[src/rtl/counter1.sv]
// Stepped repeating counter: walks MIN_VAL..MAX_VAL, holding each value REPEAT cycles.
// Optional count enable port compiled in with COUNTER1_ENABLE_EN.
module counter1 #(
    parameter int unsigned WIDTH   = 3,
    parameter int unsigned MIN_VAL = 1,
    parameter int unsigned MAX_VAL = 7,
    parameter int unsigned REPEAT  = 3
) (
    input  logic             clk,
    input  logic             rst,
`ifdef COUNTER1_ENABLE_EN
    input  logic             en,
`endif
    output logic [WIDTH-1:0] count,
    output logic             wrap
);

    localparam int unsigned       HOLD_W    = (REPEAT > 1) ? $clog2(REPEAT) : 1;
    localparam logic [HOLD_W-1:0] HOLD_LAST = HOLD_W'(REPEAT - 1);
    localparam logic [WIDTH-1:0]  MIN_C     = WIDTH'(MIN_VAL);
    localparam logic [WIDTH-1:0]  MAX_C     = WIDTH'(MAX_VAL);

    logic [HOLD_W-1:0] hold;
    logic              step;

    always_comb begin
`ifdef COUNTER1_ENABLE_EN
        step = en;
`else
        step = 1'b1;
`endif
    end

    always_ff @(posedge clk) begin
        if (rst) begin
            count <= MIN_C;
            hold  <= '0;
            wrap  <= 1'b0;
        end else if (!step) begin
            // frozen edge: value and hold position kept, wrap pulse dropped
            wrap <= 1'b0;
        end else if (hold != HOLD_LAST) begin
            hold <= hold + HOLD_W'(1);
            wrap <= 1'b0;
        end else begin
            hold <= '0;
            if (count == MAX_C) begin
                count <= MIN_C;
                wrap  <= 1'b1;
            end else begin
                count <= count + WIDTH'(1);
                wrap  <= 1'b0;
            end
        end
    end

endmodule

[config.mk]
export PLATFORM = ihp-sg13g2
export DESIGN_NAME = counter1
export DESIGN_NICKNAME = d
export VERILOG_FILES = /design/src/rtl/counter1.sv
export SDC_FILE = /design/constraint.sdc
export NUM_CORES = 1
export LEC_CHECK = 0
export ABC_AREA = 0
export BUFFER_PORTS_ARGS = -buffer_cell sg13g2_buf_2
export CAP_MARGIN = 30
export CORE_AREA = 20 20 83 86
export DETAILED_ROUTE_END_ITERATION = 8
export DIE_AREA = 0 0 103 106
export GPL_TIMING_DRIVEN = 1
export PLACE_DENSITY = 0.32
export SLEW_MARGIN = 10
export SYNTH_ARGS = -nofsm -noshare
export SYNTH_HDL_FRONTEND = slang
export SYNTH_SLANG_ARGS = --single-unit
[constraint.sdc]
create_clock -name clk -period 0.8 [get_ports clk]
set_input_delay 0.04 -clock clk [delete_from_list [all_inputs] [get_ports clk]]
set_output_delay 0.04 -clock clk [all_outputs]
set_load 0.05 [all_outputs]
==> results of run 1 <==
-- Yosys cell counts (all sizes together) --
master | count | area [µm²]
a21oi | 2 | 18.1
dfrbpq | 6 | 294
inv | 3 | 16.3
nand2 | 1 | 7.26
nand3b | 1 | 12.7
nor2 | 1 | 7.26
nor2b | 1 | 9.07
nor3 | 3 | 27.2
o21ai | 2 | 18.1
or3 | 1 | 12.7
tiehi | 1 | 7.26
xnor2 | 1 | 14.5
-- flip-flops by register name, indices dropped and copies added (netlist names) --
| signal | count |
|---|---|
| hold | 2 |
| wrap | 1 |
| count | 3 |
-- layer usage --
metal   vias to the layer above  routed length, µm  GRT usage [%]
Metal2                       68                364           2.11
Metal5                        -                  0              0
Metal3                        0                344           1.97
Metal1                      105                  -              -
Metal4                        0                  0              0
-- power breakdown --
group	switching, µW	total (µW)	internal [µW]
Combinational	28.4	43.0	14.7
Sequential	7.28	428	420
Clock	69.7	158	87.6
-- cell type report --
| type | instances | area share, % |
|---|---|---|
| repair buffers | 7 | 10.3 |
| tie cells | 6 | 7.50 |
| clock buffers | 4 | 5.94 |
| inverters | 3 | 2.81 |
| multi-input cells | 13 | 21.9 |
| flip-flops and latches | 6 | 51.6 |
-- through the flow --
stage / worst slack (ps) / std cells / power (µW) / hold WS (ps) / setup TNS (ps)
floorplan: 12.0 / 28 / 457 / 92.7 / 0
global placement: 41.4 / 34 / 472 / 211 / 0
detailed placement: 41.8 / 34 / 472 / 206 / 0
CTS: 27.4 / 38 / 636 / 44.7 / 0
global route: -1.85 / 39 / 657 / 44.9 / -1.85
finish: 62.2 / 39 / 628 / 52.0 / 0
-- kinds of logic (layout without fill, tap and decap cells) --
kind of cell | Yosys count | in the layout | share of synthesized area [%]
compound gates | 4 | 4 | 8.16
simple gates | 8 | 8 | 17.1
xor+xnor | 1 | 1 | 3.27
flops | 6 | 6 | 66.1
buf+inv | 3 | 14 | 3.67
other cells | 1 | 6 | 1.63
-- worst max path at each step --
stage,end,slack (ps),cells past startpoint
3_5_place_dp,count[0]$_SDFFE_PP1N_,40,4
2_1_floorplan,count[2]$_SDFFE_PP0N_,10,3
6_report,count[1]$_SDFFE_PP0N_,60,4
3_3_place_gp,count[0]$_SDFFE_PP1N_,40,4
5_1_grt,count[1]$_SDFFE_PP0N_,-2,4
4_1_cts,count[0]$_SDFFE_PP1N_,30,4
-- worst reg2reg max path, delay by kind of cell (launching register included) --
kind	cells	stage delay, ps
buf+inv	1	110
flops	1	200
simple gates	2	220
xor+xnor	1	90
-- repair_timing --
action	CTS	global route
setup endpoints to repair	0	2
gates resized for setup	0	2
setup buffers	0	1
==> impl_metrics.yaml, run 1 <==
floorplanning:
  tapCellCount: 0
  io-pin-count: 6
  std_cell_rows: 16
  die-width_um: 103
  die_h_um: 106
  core_outline_area_um2: 3770
  initial_core_util_pct: 11.8
  die_area_um2: 10900
finish:
  combined_flip_flop_and_latch_cell_area_um2: 299
  multi_input_area_um2: 127
  fill_cells: 289
  post_route_cells_drive_above_1_share_pct: 28.2
  nets: 42
  n_antenna_cell: 0
  final_util_pct: 15.4
  most_used_cells_in_the_layout_excluding_fill_and_tap_cells: "sg13g2_buf_2, sg13g2_tiehi"
  layout.cells.most_common: "sg13g2_buf_2"
  areaGrowthSynthToFinish_pct: 30.6
  finalInstanceArea_um2: 581
sta:
  actual_slew_at_the_worst_max_slew_pin_ps: 139
  maxSlewHeadroom_pct: 94.5
  achievable_frequency_mhz: 1360
  final.period_utilization_pct: 92.2
  setup_viol_count_final: 0
  timing.final.max_slew_violations: 0
  timing.final.hold_violations: 0
  post_route_clock_skew_ps: 4.33
  tmin_final_ps: 738
  number_of_max_fanout_violations_in_the_final_report: 0
worst_hold_path:
  hold-path-cell-count: 2
  hold-path-endpoint: "count[2]$_SDFFE_PP0N_"
  worstHoldStart: "rst"
  worst_hold_path_type: "in -> reg"
global_route:
  grt_first_pass_wirelength_um: 1020
  grt_pass1_vias: 186
  antenna_found_initial: 0
  grt_start_max_net_pins: 7
  grt_use_total_pct: 1.02
  global_route.overflow_total: 0
critical_path:
  crit_path_arrival_time_ps: 760
  critPathTopFamily: "simple AND/OR/NAND/NOR gates"
  reg2reg_from: "hold[0]$_SDFF_PP0_"
  setup.worst_path.start_class: "register"
  cp_num_buf_inv: 1
  critPathRequiredTime_ps: 820
  critical_path.slowest_cell: "sg13g2_dfrbpq_2"
  critical_path_fanouts_max: 4
  path_cells: "nand3b_1, buf_1, xnor2_1, nor2_1"
  ff2ff_path_depth: 4
  worst_r2r_endpoint: "count[1]$_SDFFE_PP0N_"
  worst_setup_path_end_kind: "register"
  cp-startpoint: "hold[0]$_SDFF_PP0_"
  timing_worst_setup_path_type: "reg -> reg"
  reg2reg_setup_slack_ps: 60
  crit_path_max_incr_delay_ps: 200
clock_network:
  tritoncts.num_buffers: 3
  worst_skew_pair.late_latency_ps: 140
  clock-sinks: 6
  cts_buffer_depth: 2
  postCtsHoldBufs: 0
  clk_root_buffer_cell: "sg13g2_buf_2"
  htree_levels: 1
  cts_tree: "done"
  clk_pin_slew_ps: 40
place:
  place.port_buffers: 5
  place.gp.congestion: 0.458
  postPlaceCellArea_um2: 535
  detailedPlacementHpwl_um: 550
yosys:
  yosysWarnings: 1
  netlist_instances: 23
  synth.cell_area_um2: 445
  synth.yosys.seq_area_share_pct: 66.1
  postSynthAreaPerCell_um2: 19.3
  post_synthesis_register_bit_count: 6
  synth.lib_cells_used.distinct: 12
route:
  drt-total-wl_um: 708
  detail-route-antenna-nets: 0
  routedWlPerCell_um: 18.2
  detailroute.via_count: 173
  route.detailed.drc: 0
  via_per_inst: 4.44
  initial_drt_markers: 0
  drtPass1Iterations: 1
outcome:
  status: "completed"
power_and_ir_drop:
  power-per-cell-area_nw_per_um2: 1080
  vdd_ir_drop_max_mv: 1.50
  p_leak_uw: 0.199
flow_run:
  max-cap-violations: 0
Note: power is estimated with default switching activity, not from simulation.
==> inputs of run 2 (changes only) <==
--- a/config.mk
+++ b/config.mk
@@ -5,14 +5,14 @@
 export SDC_FILE = /design/constraint.sdc
 export NUM_CORES = 1
 export LEC_CHECK = 0
-export ABC_AREA = 0
+export ABC_AREA = 1
 export BUFFER_PORTS_ARGS = -buffer_cell sg13g2_buf_2
 export CAP_MARGIN = 30
 export CORE_AREA = 20 20 83 86
 export DETAILED_ROUTE_END_ITERATION = 8
 export DIE_AREA = 0 0 103 106
 export GPL_TIMING_DRIVEN = 1
-export PLACE_DENSITY = 0.32
+export PLACE_DENSITY = 0.33
 export SLEW_MARGIN = 10
 export SYNTH_ARGS = -nofsm -noshare
 export SYNTH_HDL_FRONTEND = slang
==> run 2 against run 1 <==
- critical path depth did not move
- wire length rose by 3.8%
- core utilization rose by 0.29 points
- combinational power fell by 1%
- sequential power barely moved
- fmax rose by 15%
- design area rose by 1.9%
- via count rose by 4.6%
- sequential share of layout area fell by 1.9 points
==> impl_metrics.yaml, run 2 <==
outcome:
  status: "completed"
global_route:
  grt_busiest_layer: "Metal2"
  grt_start_max_net_pins: 6
  global_route.usage.metal3_pct: 2.21
  grt_use_total_pct: 1.18
  antenna_found_initial: 0
  grt_first_pass_wirelength_um: 1190
  grt_pass1_vias: 200
  grt.metal4_usage_pct: 0
  global_route.overflow_total: 0
  global_route.usage.metal2_pct: 2.57
critical_path:
  timing_worst_setup_path_type: "reg -> reg"
  critical_path_fanouts_max: 4
  crit_path_arrival_time_ps: 670
  setup.worst_path.start_class: "register"
  critPathRequiredTime_ps: 820
  worst_setup_path_end_kind: "register"
clock_network:
  cts_buffer_depth: 2
  tritoncts.num_buffers: 3
  clk_pin_slew_ps: 40
  cts_tree: "done"
  cts_resized: 0
  cts_setup_buffers: 0
  htree_levels: 1
  clock-sinks: 6
  clk_root_buffer_cell: "sg13g2_buf_2"
  postCtsHoldBufs: 0
  worst_skew_pair.late_latency_ps: 140
finish:
  most_used_cells_in_the_layout_excluding_fill_and_tap_cells: "sg13g2_buf_2, sg13g2_nand2_1, sg13g2_dfrbpq_1, sg13g2_tiehi, sg13g2_inv_1"
  layout.cells.most_common: "sg13g2_buf_2"
  fill_cells: 287
  largest_reg_flops: 3
  reg_top3: "count x3, hold x2, wrap x1"
  n_antenna_cell: 0
  final_util_pct: 15.7
  combined_flip_flop_and_latch_cell_area_um2: 294
  nets: 47
  finalInstanceArea_um2: 591
  top_register: "count"
  areaGrowthSynthToFinish_pct: 22.6
  multi_input_area_um2: 149
  post_route_cells_drive_above_1_share_pct: 25.6
sta:
  final.period_utilization_pct: 80.1
  min_hold_slack_ps: 44.6
  maxSlewHeadroom_pct: 95.4
  setup_viol_count_final: 0
  tmin_final_ps: 641
  number_of_max_fanout_violations_in_the_final_report: 0
  achievable_frequency_mhz: 1560
  actual_slew_at_the_worst_max_slew_pin_ps: 115
  rsz0062_at_grt: "false"
  timing.setup.tns_ps: 0
  timing.final.hold_violations: 0
  post_route_clock_skew_ps: 1.15
  worst_slack_ps: 159
  timing.final.max_slew_violations: 0
route:
  drt-total-wl_um: 735
  drtPass1Iterations: 3
  routedWlPerCell_um: 17.1
  detailroute.via_count: 181
  route.detailed.drc: 0
  initial_drt_markers: 10
  via_per_inst: 4.21
  detail-route-antenna-nets: 0
yosys:
  synth_flop_cell: "sg13g2_dfrbpq_1"
  synth.largest_area_cell: "sg13g2_dfrbpq_1"
  synth.cells.most_frequent: "sg13g2_nand2_1, sg13g2_dfrbpq_1, sg13g2_inv_1"
  postSynthAreaPerCell_um2: 16.1
  yosys-top-cells-area: "sg13g2_dfrbpq_1, sg13g2_nand2_1, sg13g2_nor3_1"
  synth.lib_cells_used.distinct: 11
  synth.cell_area_um2: 483
  synth.most_common_cell: "sg13g2_nand2_1"
  synth.yosys.seq_area_share_pct: 60.9
  yosysWarnings: 1
  netlist_instances: 30
  post_synthesis_register_bit_count: 6
  post-synth-top-area-fraction_pct: 60.9
power_and_ir_drop:
  power-per-cell-area_nw_per_um2: 1030
  internal-power_uw: 504
  comb_power_share_pct: 7.0
  vdd_ir_drop_max_mv: 4.01
  p_leak_uw: 0.198
  switching_portion_of_total_power_pct: 17.1
  power.share.clock_pct: 23.3
  power.share.sequential_pct: 69.7
  switching_power_uw: 104
floorplanning:
  die_h_um: 106
  tapCellCount: 0
  die-width_um: 103
  io-pin-count: 6
  initial_core_util_pct: 12.8
  die_area_um2: 10900
  core_outline_area_um2: 3770
  std_cell_rows: 16
place:
  postPlaceCellArea_um2: 564
  place.gp.congestion: 0.459
  place_ws_ps: 161
  place.port_buffers: 5
flow_run:
  max-cap-violations: 0
worst_hold_path:
  worst_hold_path_type: "in -> reg"
run 2: changes by cell type after synthesis, moves of 2 or more:
cell            previous run  this run
sg13g2_o21ai_1             2         0
sg13g2_nor2_1              1         3
sg13g2_nand2_1             1         7
sg13g2_a21oi_1             2         0
run 2: worst paths after layout:
check                     start               endpoint  slack [ps]  depth (start not counted)
min                         rst     hold[0]$_SDFF_PP0_          40                          2
max reg2reg  hold[1]$_SDFF_PP0_  count[2]$_SDFFE_PP0N_         160                          4
min reg2reg  hold[0]$_SDFF_PP0_     hold[1]$_SDFF_PP0_         300                          2
max          hold[1]$_SDFF_PP0_  count[2]$_SDFFE_PP0N_         160                          4
run 2: logic make-up (layout without fill, tap and decap cells):
family	count (synthesis)	count (layout)	synth area share [%]
and+or+nand+nor	18	18	30.8
buffers and inverters	5	13	6.77
other	1	6	1.50
DFF	6	6	60.9
run 2: power groups by stage:
stage	registers [µW]	clock network, µW	logic [µW]
global placement	430	0	43.7
finish	425	142	42.4
CTS	425	152	43.0
global route	426	163	47.4
detailed placement	430	0	42.9
floorplan	439	0	20.8
run 2: final cells by class:
class                           instances  share of cell area [%]
Inverter                                5                    5.52
Timing Repair Buffer                    5                    7.67
Sequential cell                         6                    49.7
Clock buffer                            3                    4.60
Multi-Input combinational cell         18                    25.2
Tie cell                                6                    7.36
run 2: layer usage:
metal | routed length, µm | vias up | share of wire, %
Metal3 | 337 | 2 | 46
Metal2 | 394 | 65 | 54
Metal4 | 3 | 0 | 0.41
Metal1 | - | 114 | -
Metal5 | 0 | - | 0
run 2: through the flow:
stage	instances	total power, µW
CTS	43	620
finish	43	609
detailed placement	40	473
floorplan	35	460
global placement	40	473
global route	43	636
run 2: critical path, cell delays in order (launching register included):
cell and delay (ps):
sg13g2_dfrbpq_1 220, sg13g2_nand3_1 100, sg13g2_nor2b_1 100, sg13g2_nor2b_1 50
sg13g2_nor2_1 60
==> inputs of run 3 (changes only) <==
--- a/config.mk
+++ b/config.mk
@@ -12,7 +12,7 @@
 export DETAILED_ROUTE_END_ITERATION = 8
 export DIE_AREA = 0 0 103 106
 export GPL_TIMING_DRIVEN = 1
-export PLACE_DENSITY = 0.33
+export PLACE_DENSITY = 0.32
 export SLEW_MARGIN = 10
 export SYNTH_ARGS = -nofsm -noshare
 export SYNTH_HDL_FRONTEND = slang
==> run 3 against run 2 <==
- hold slack about the same
- highest routed layer unchanged
- fmax increased by 0.90%
- clock power about the same
- first-iteration DRC count increased by 20%
- via count increased by 6.6%
- total power increased by 0.47%
- sequential power about the same
- register-to-register slack about the same
- largest power group unchanged
==> impl_metrics.yaml, run 3 (synthesis results as in run 2) <==
sta:
  final.period_utilization_pct: 79.4
  post_route_clock_skew_ps: 0.147
  setup_viol_count_final: 0
  maxSlewHeadroom_pct: 95.4
  min_hold_slack_ps: 44.9
  timing.final.max_slew_violations: 0
  actual_slew_at_the_worst_max_slew_pin_ps: 114
  timing.final.hold_violations: 0
  achievable_frequency_mhz: 1570
  tmin_final_ps: 635
  number_of_max_fanout_violations_in_the_final_report: 0
  rsz0062_at_grt: "false"
  timing.setup.tns_ps: 0
floorplanning:
  die_area_um2: 10900
  core_outline_area_um2: 3770
  initial_core_util_pct: 12.8
  die-width_um: 103
  tapCellCount: 0
  die_h_um: 106
  std_cell_rows: 16
  io-pin-count: 6
route:
  routedWlPerCell_um: 17.7
  drtPass1Iterations: 3
  detailroute.via_count: 193
  drt-total-wl_um: 759
  detail-route-antenna-nets: 0
  via_per_inst: 4.49
  initial_drt_markers: 12
  route.detailed.drc: 0
global_route:
  antenna_found_initial: 0
  global_route.overflow_total: 0
  grt_first_pass_wirelength_um: 1370
  grt_pass1_vias: 234
  grt_use_total_pct: 1.30
  grt_start_max_net_pins: 6
finish:
  top_register: "count"
  post_route_cells_drive_above_1_share_pct: 25.6
  layout.cells.most_common: "sg13g2_buf_2"
  largest_reg_flops: 3
  reg_top3: "count x3, hold x2, wrap x1"
  nets: 47
  most_used_cells_in_the_layout_excluding_fill_and_tap_cells: "sg13g2_buf_2, sg13g2_nand2_1, sg13g2_dfrbpq_1, sg13g2_tiehi, sg13g2_inv_1"
  n_antenna_cell: 0
  areaGrowthSynthToFinish_pct: 22.6
clock_network:
  htree_levels: 1
  cts_setup_buffers: 0
  worst_skew_pair.late_latency_ps: 150
  postCtsHoldBufs: 0
  cts_resized: 0
  cts_buffer_depth: 2
  clk_root_buffer_cell: "sg13g2_buf_2"
  clock-sinks: 6
  cts_tree: "done"
  clk_pin_slew_ps: 40
  tritoncts.num_buffers: 3
critical_path:
  reg2reg_from: "hold[1]$_SDFF_PP0_"
  cp-startpoint: "hold[1]$_SDFF_PP0_"
  critPathRequiredTime_ps: 830
  worst_setup_path_end_kind: "register"
  timing_worst_setup_path_type: "reg -> reg"
  critical_path_fanouts_max: 4
  setup.worst_path.start_class: "register"
  crit_path_arrival_time_ps: 660
power_and_ir_drop:
  p_leak_uw: 0.198
  p_total_uw: 612
  vdd_ir_drop_max_mv: 1.69
  power.share.sequential_pct: 69.4
  comb_power_share_pct: 7.0
  power.share.clock_pct: 23.6
  internal-power_uw: 504
  switching_portion_of_total_power_pct: 17.5
  power-per-cell-area_nw_per_um2: 1030
  switching_power_uw: 107
place:
  place.gp.congestion: 0.453
  place.port_buffers: 5
flow_run:
  max-cap-violations: 0
outcome:
  status: "completed"
worst_hold_path:
  worst_hold_path_type: "in -> reg"
  worstHoldStart: "rst"
[run 3: cell counts in the layout (fill, tap and decap cells not counted)]
No cell type changed its count.
[run 3: layer usage]
layer / track usage [%] / up-vias / wire, µm
Metal1: - / 118 / -
Metal2: 3.17 / 71 / 382
Metal3: 2.17 / 4 / 369
Metal4: 0 / 0 / 6
Metal5: 0 / - / 0
[run 3: critical path, stage by stage, from the launching register on]
cell and delay [ps]:
sg13g2_dfrbpq_1 220, sg13g2_nand3_1 100, sg13g2_nor2b_1 90, sg13g2_nor2b_1 50, sg13g2_nor2_1 50
[run 3: per-stage QoR]
stage	cell area [µm²]	utilization [%]	std cells	worst slack, ps
6_report	591	15.7	43	165
5_1_grt	591	15.7	43	90.8
4_1_cts	591	15.7	43	156
3_5_place_dp	564	15.0	40	174
3_3_place_gp	564	15.0	40	161
2_1_floorplan	519	-	35	75.6
[run 3: path summary, 6_finish.rpt]
kind	end	slack, ps	cells after the start
worst max-delay path	count[2]$_SDFFE_PP0N_	160	4
worst min-delay path	hold[0]$_SDFF_PP0_	40	2
worst max register to register	count[2]$_SDFFE_PP0N_	160	4
worst min register to register	hold[0]$_SDFF_PP0_	300	1
[run 3: area by class of cell]
type	count	area (µm²)
Inverter	5	32.7
Tie cell	6	43.5
Clock buffer	3	27.2
Multi-Input combinational cell	18	149
Sequential cell	6	294
Fill cell	289	3180
Timing Repair Buffer	5	45.4
[run 3: power groups by stage]
| stage | Clock [µW] | Sequential (µW) | Combinational, µW |
|---|---|---|---|
| 6_report | 144 | 425 | 42.9 |
| 5_1_grt | 169 | 426 | 48.4 |
| 4_1_cts | 150 | 425 | 43.9 |
| 3_5_place_dp | 0 | 429 | 43.5 |
| 3_3_place_gp | 0 | 429 | 44.0 |
| 2_1_floorplan | 0 | 439 | 20.8 |
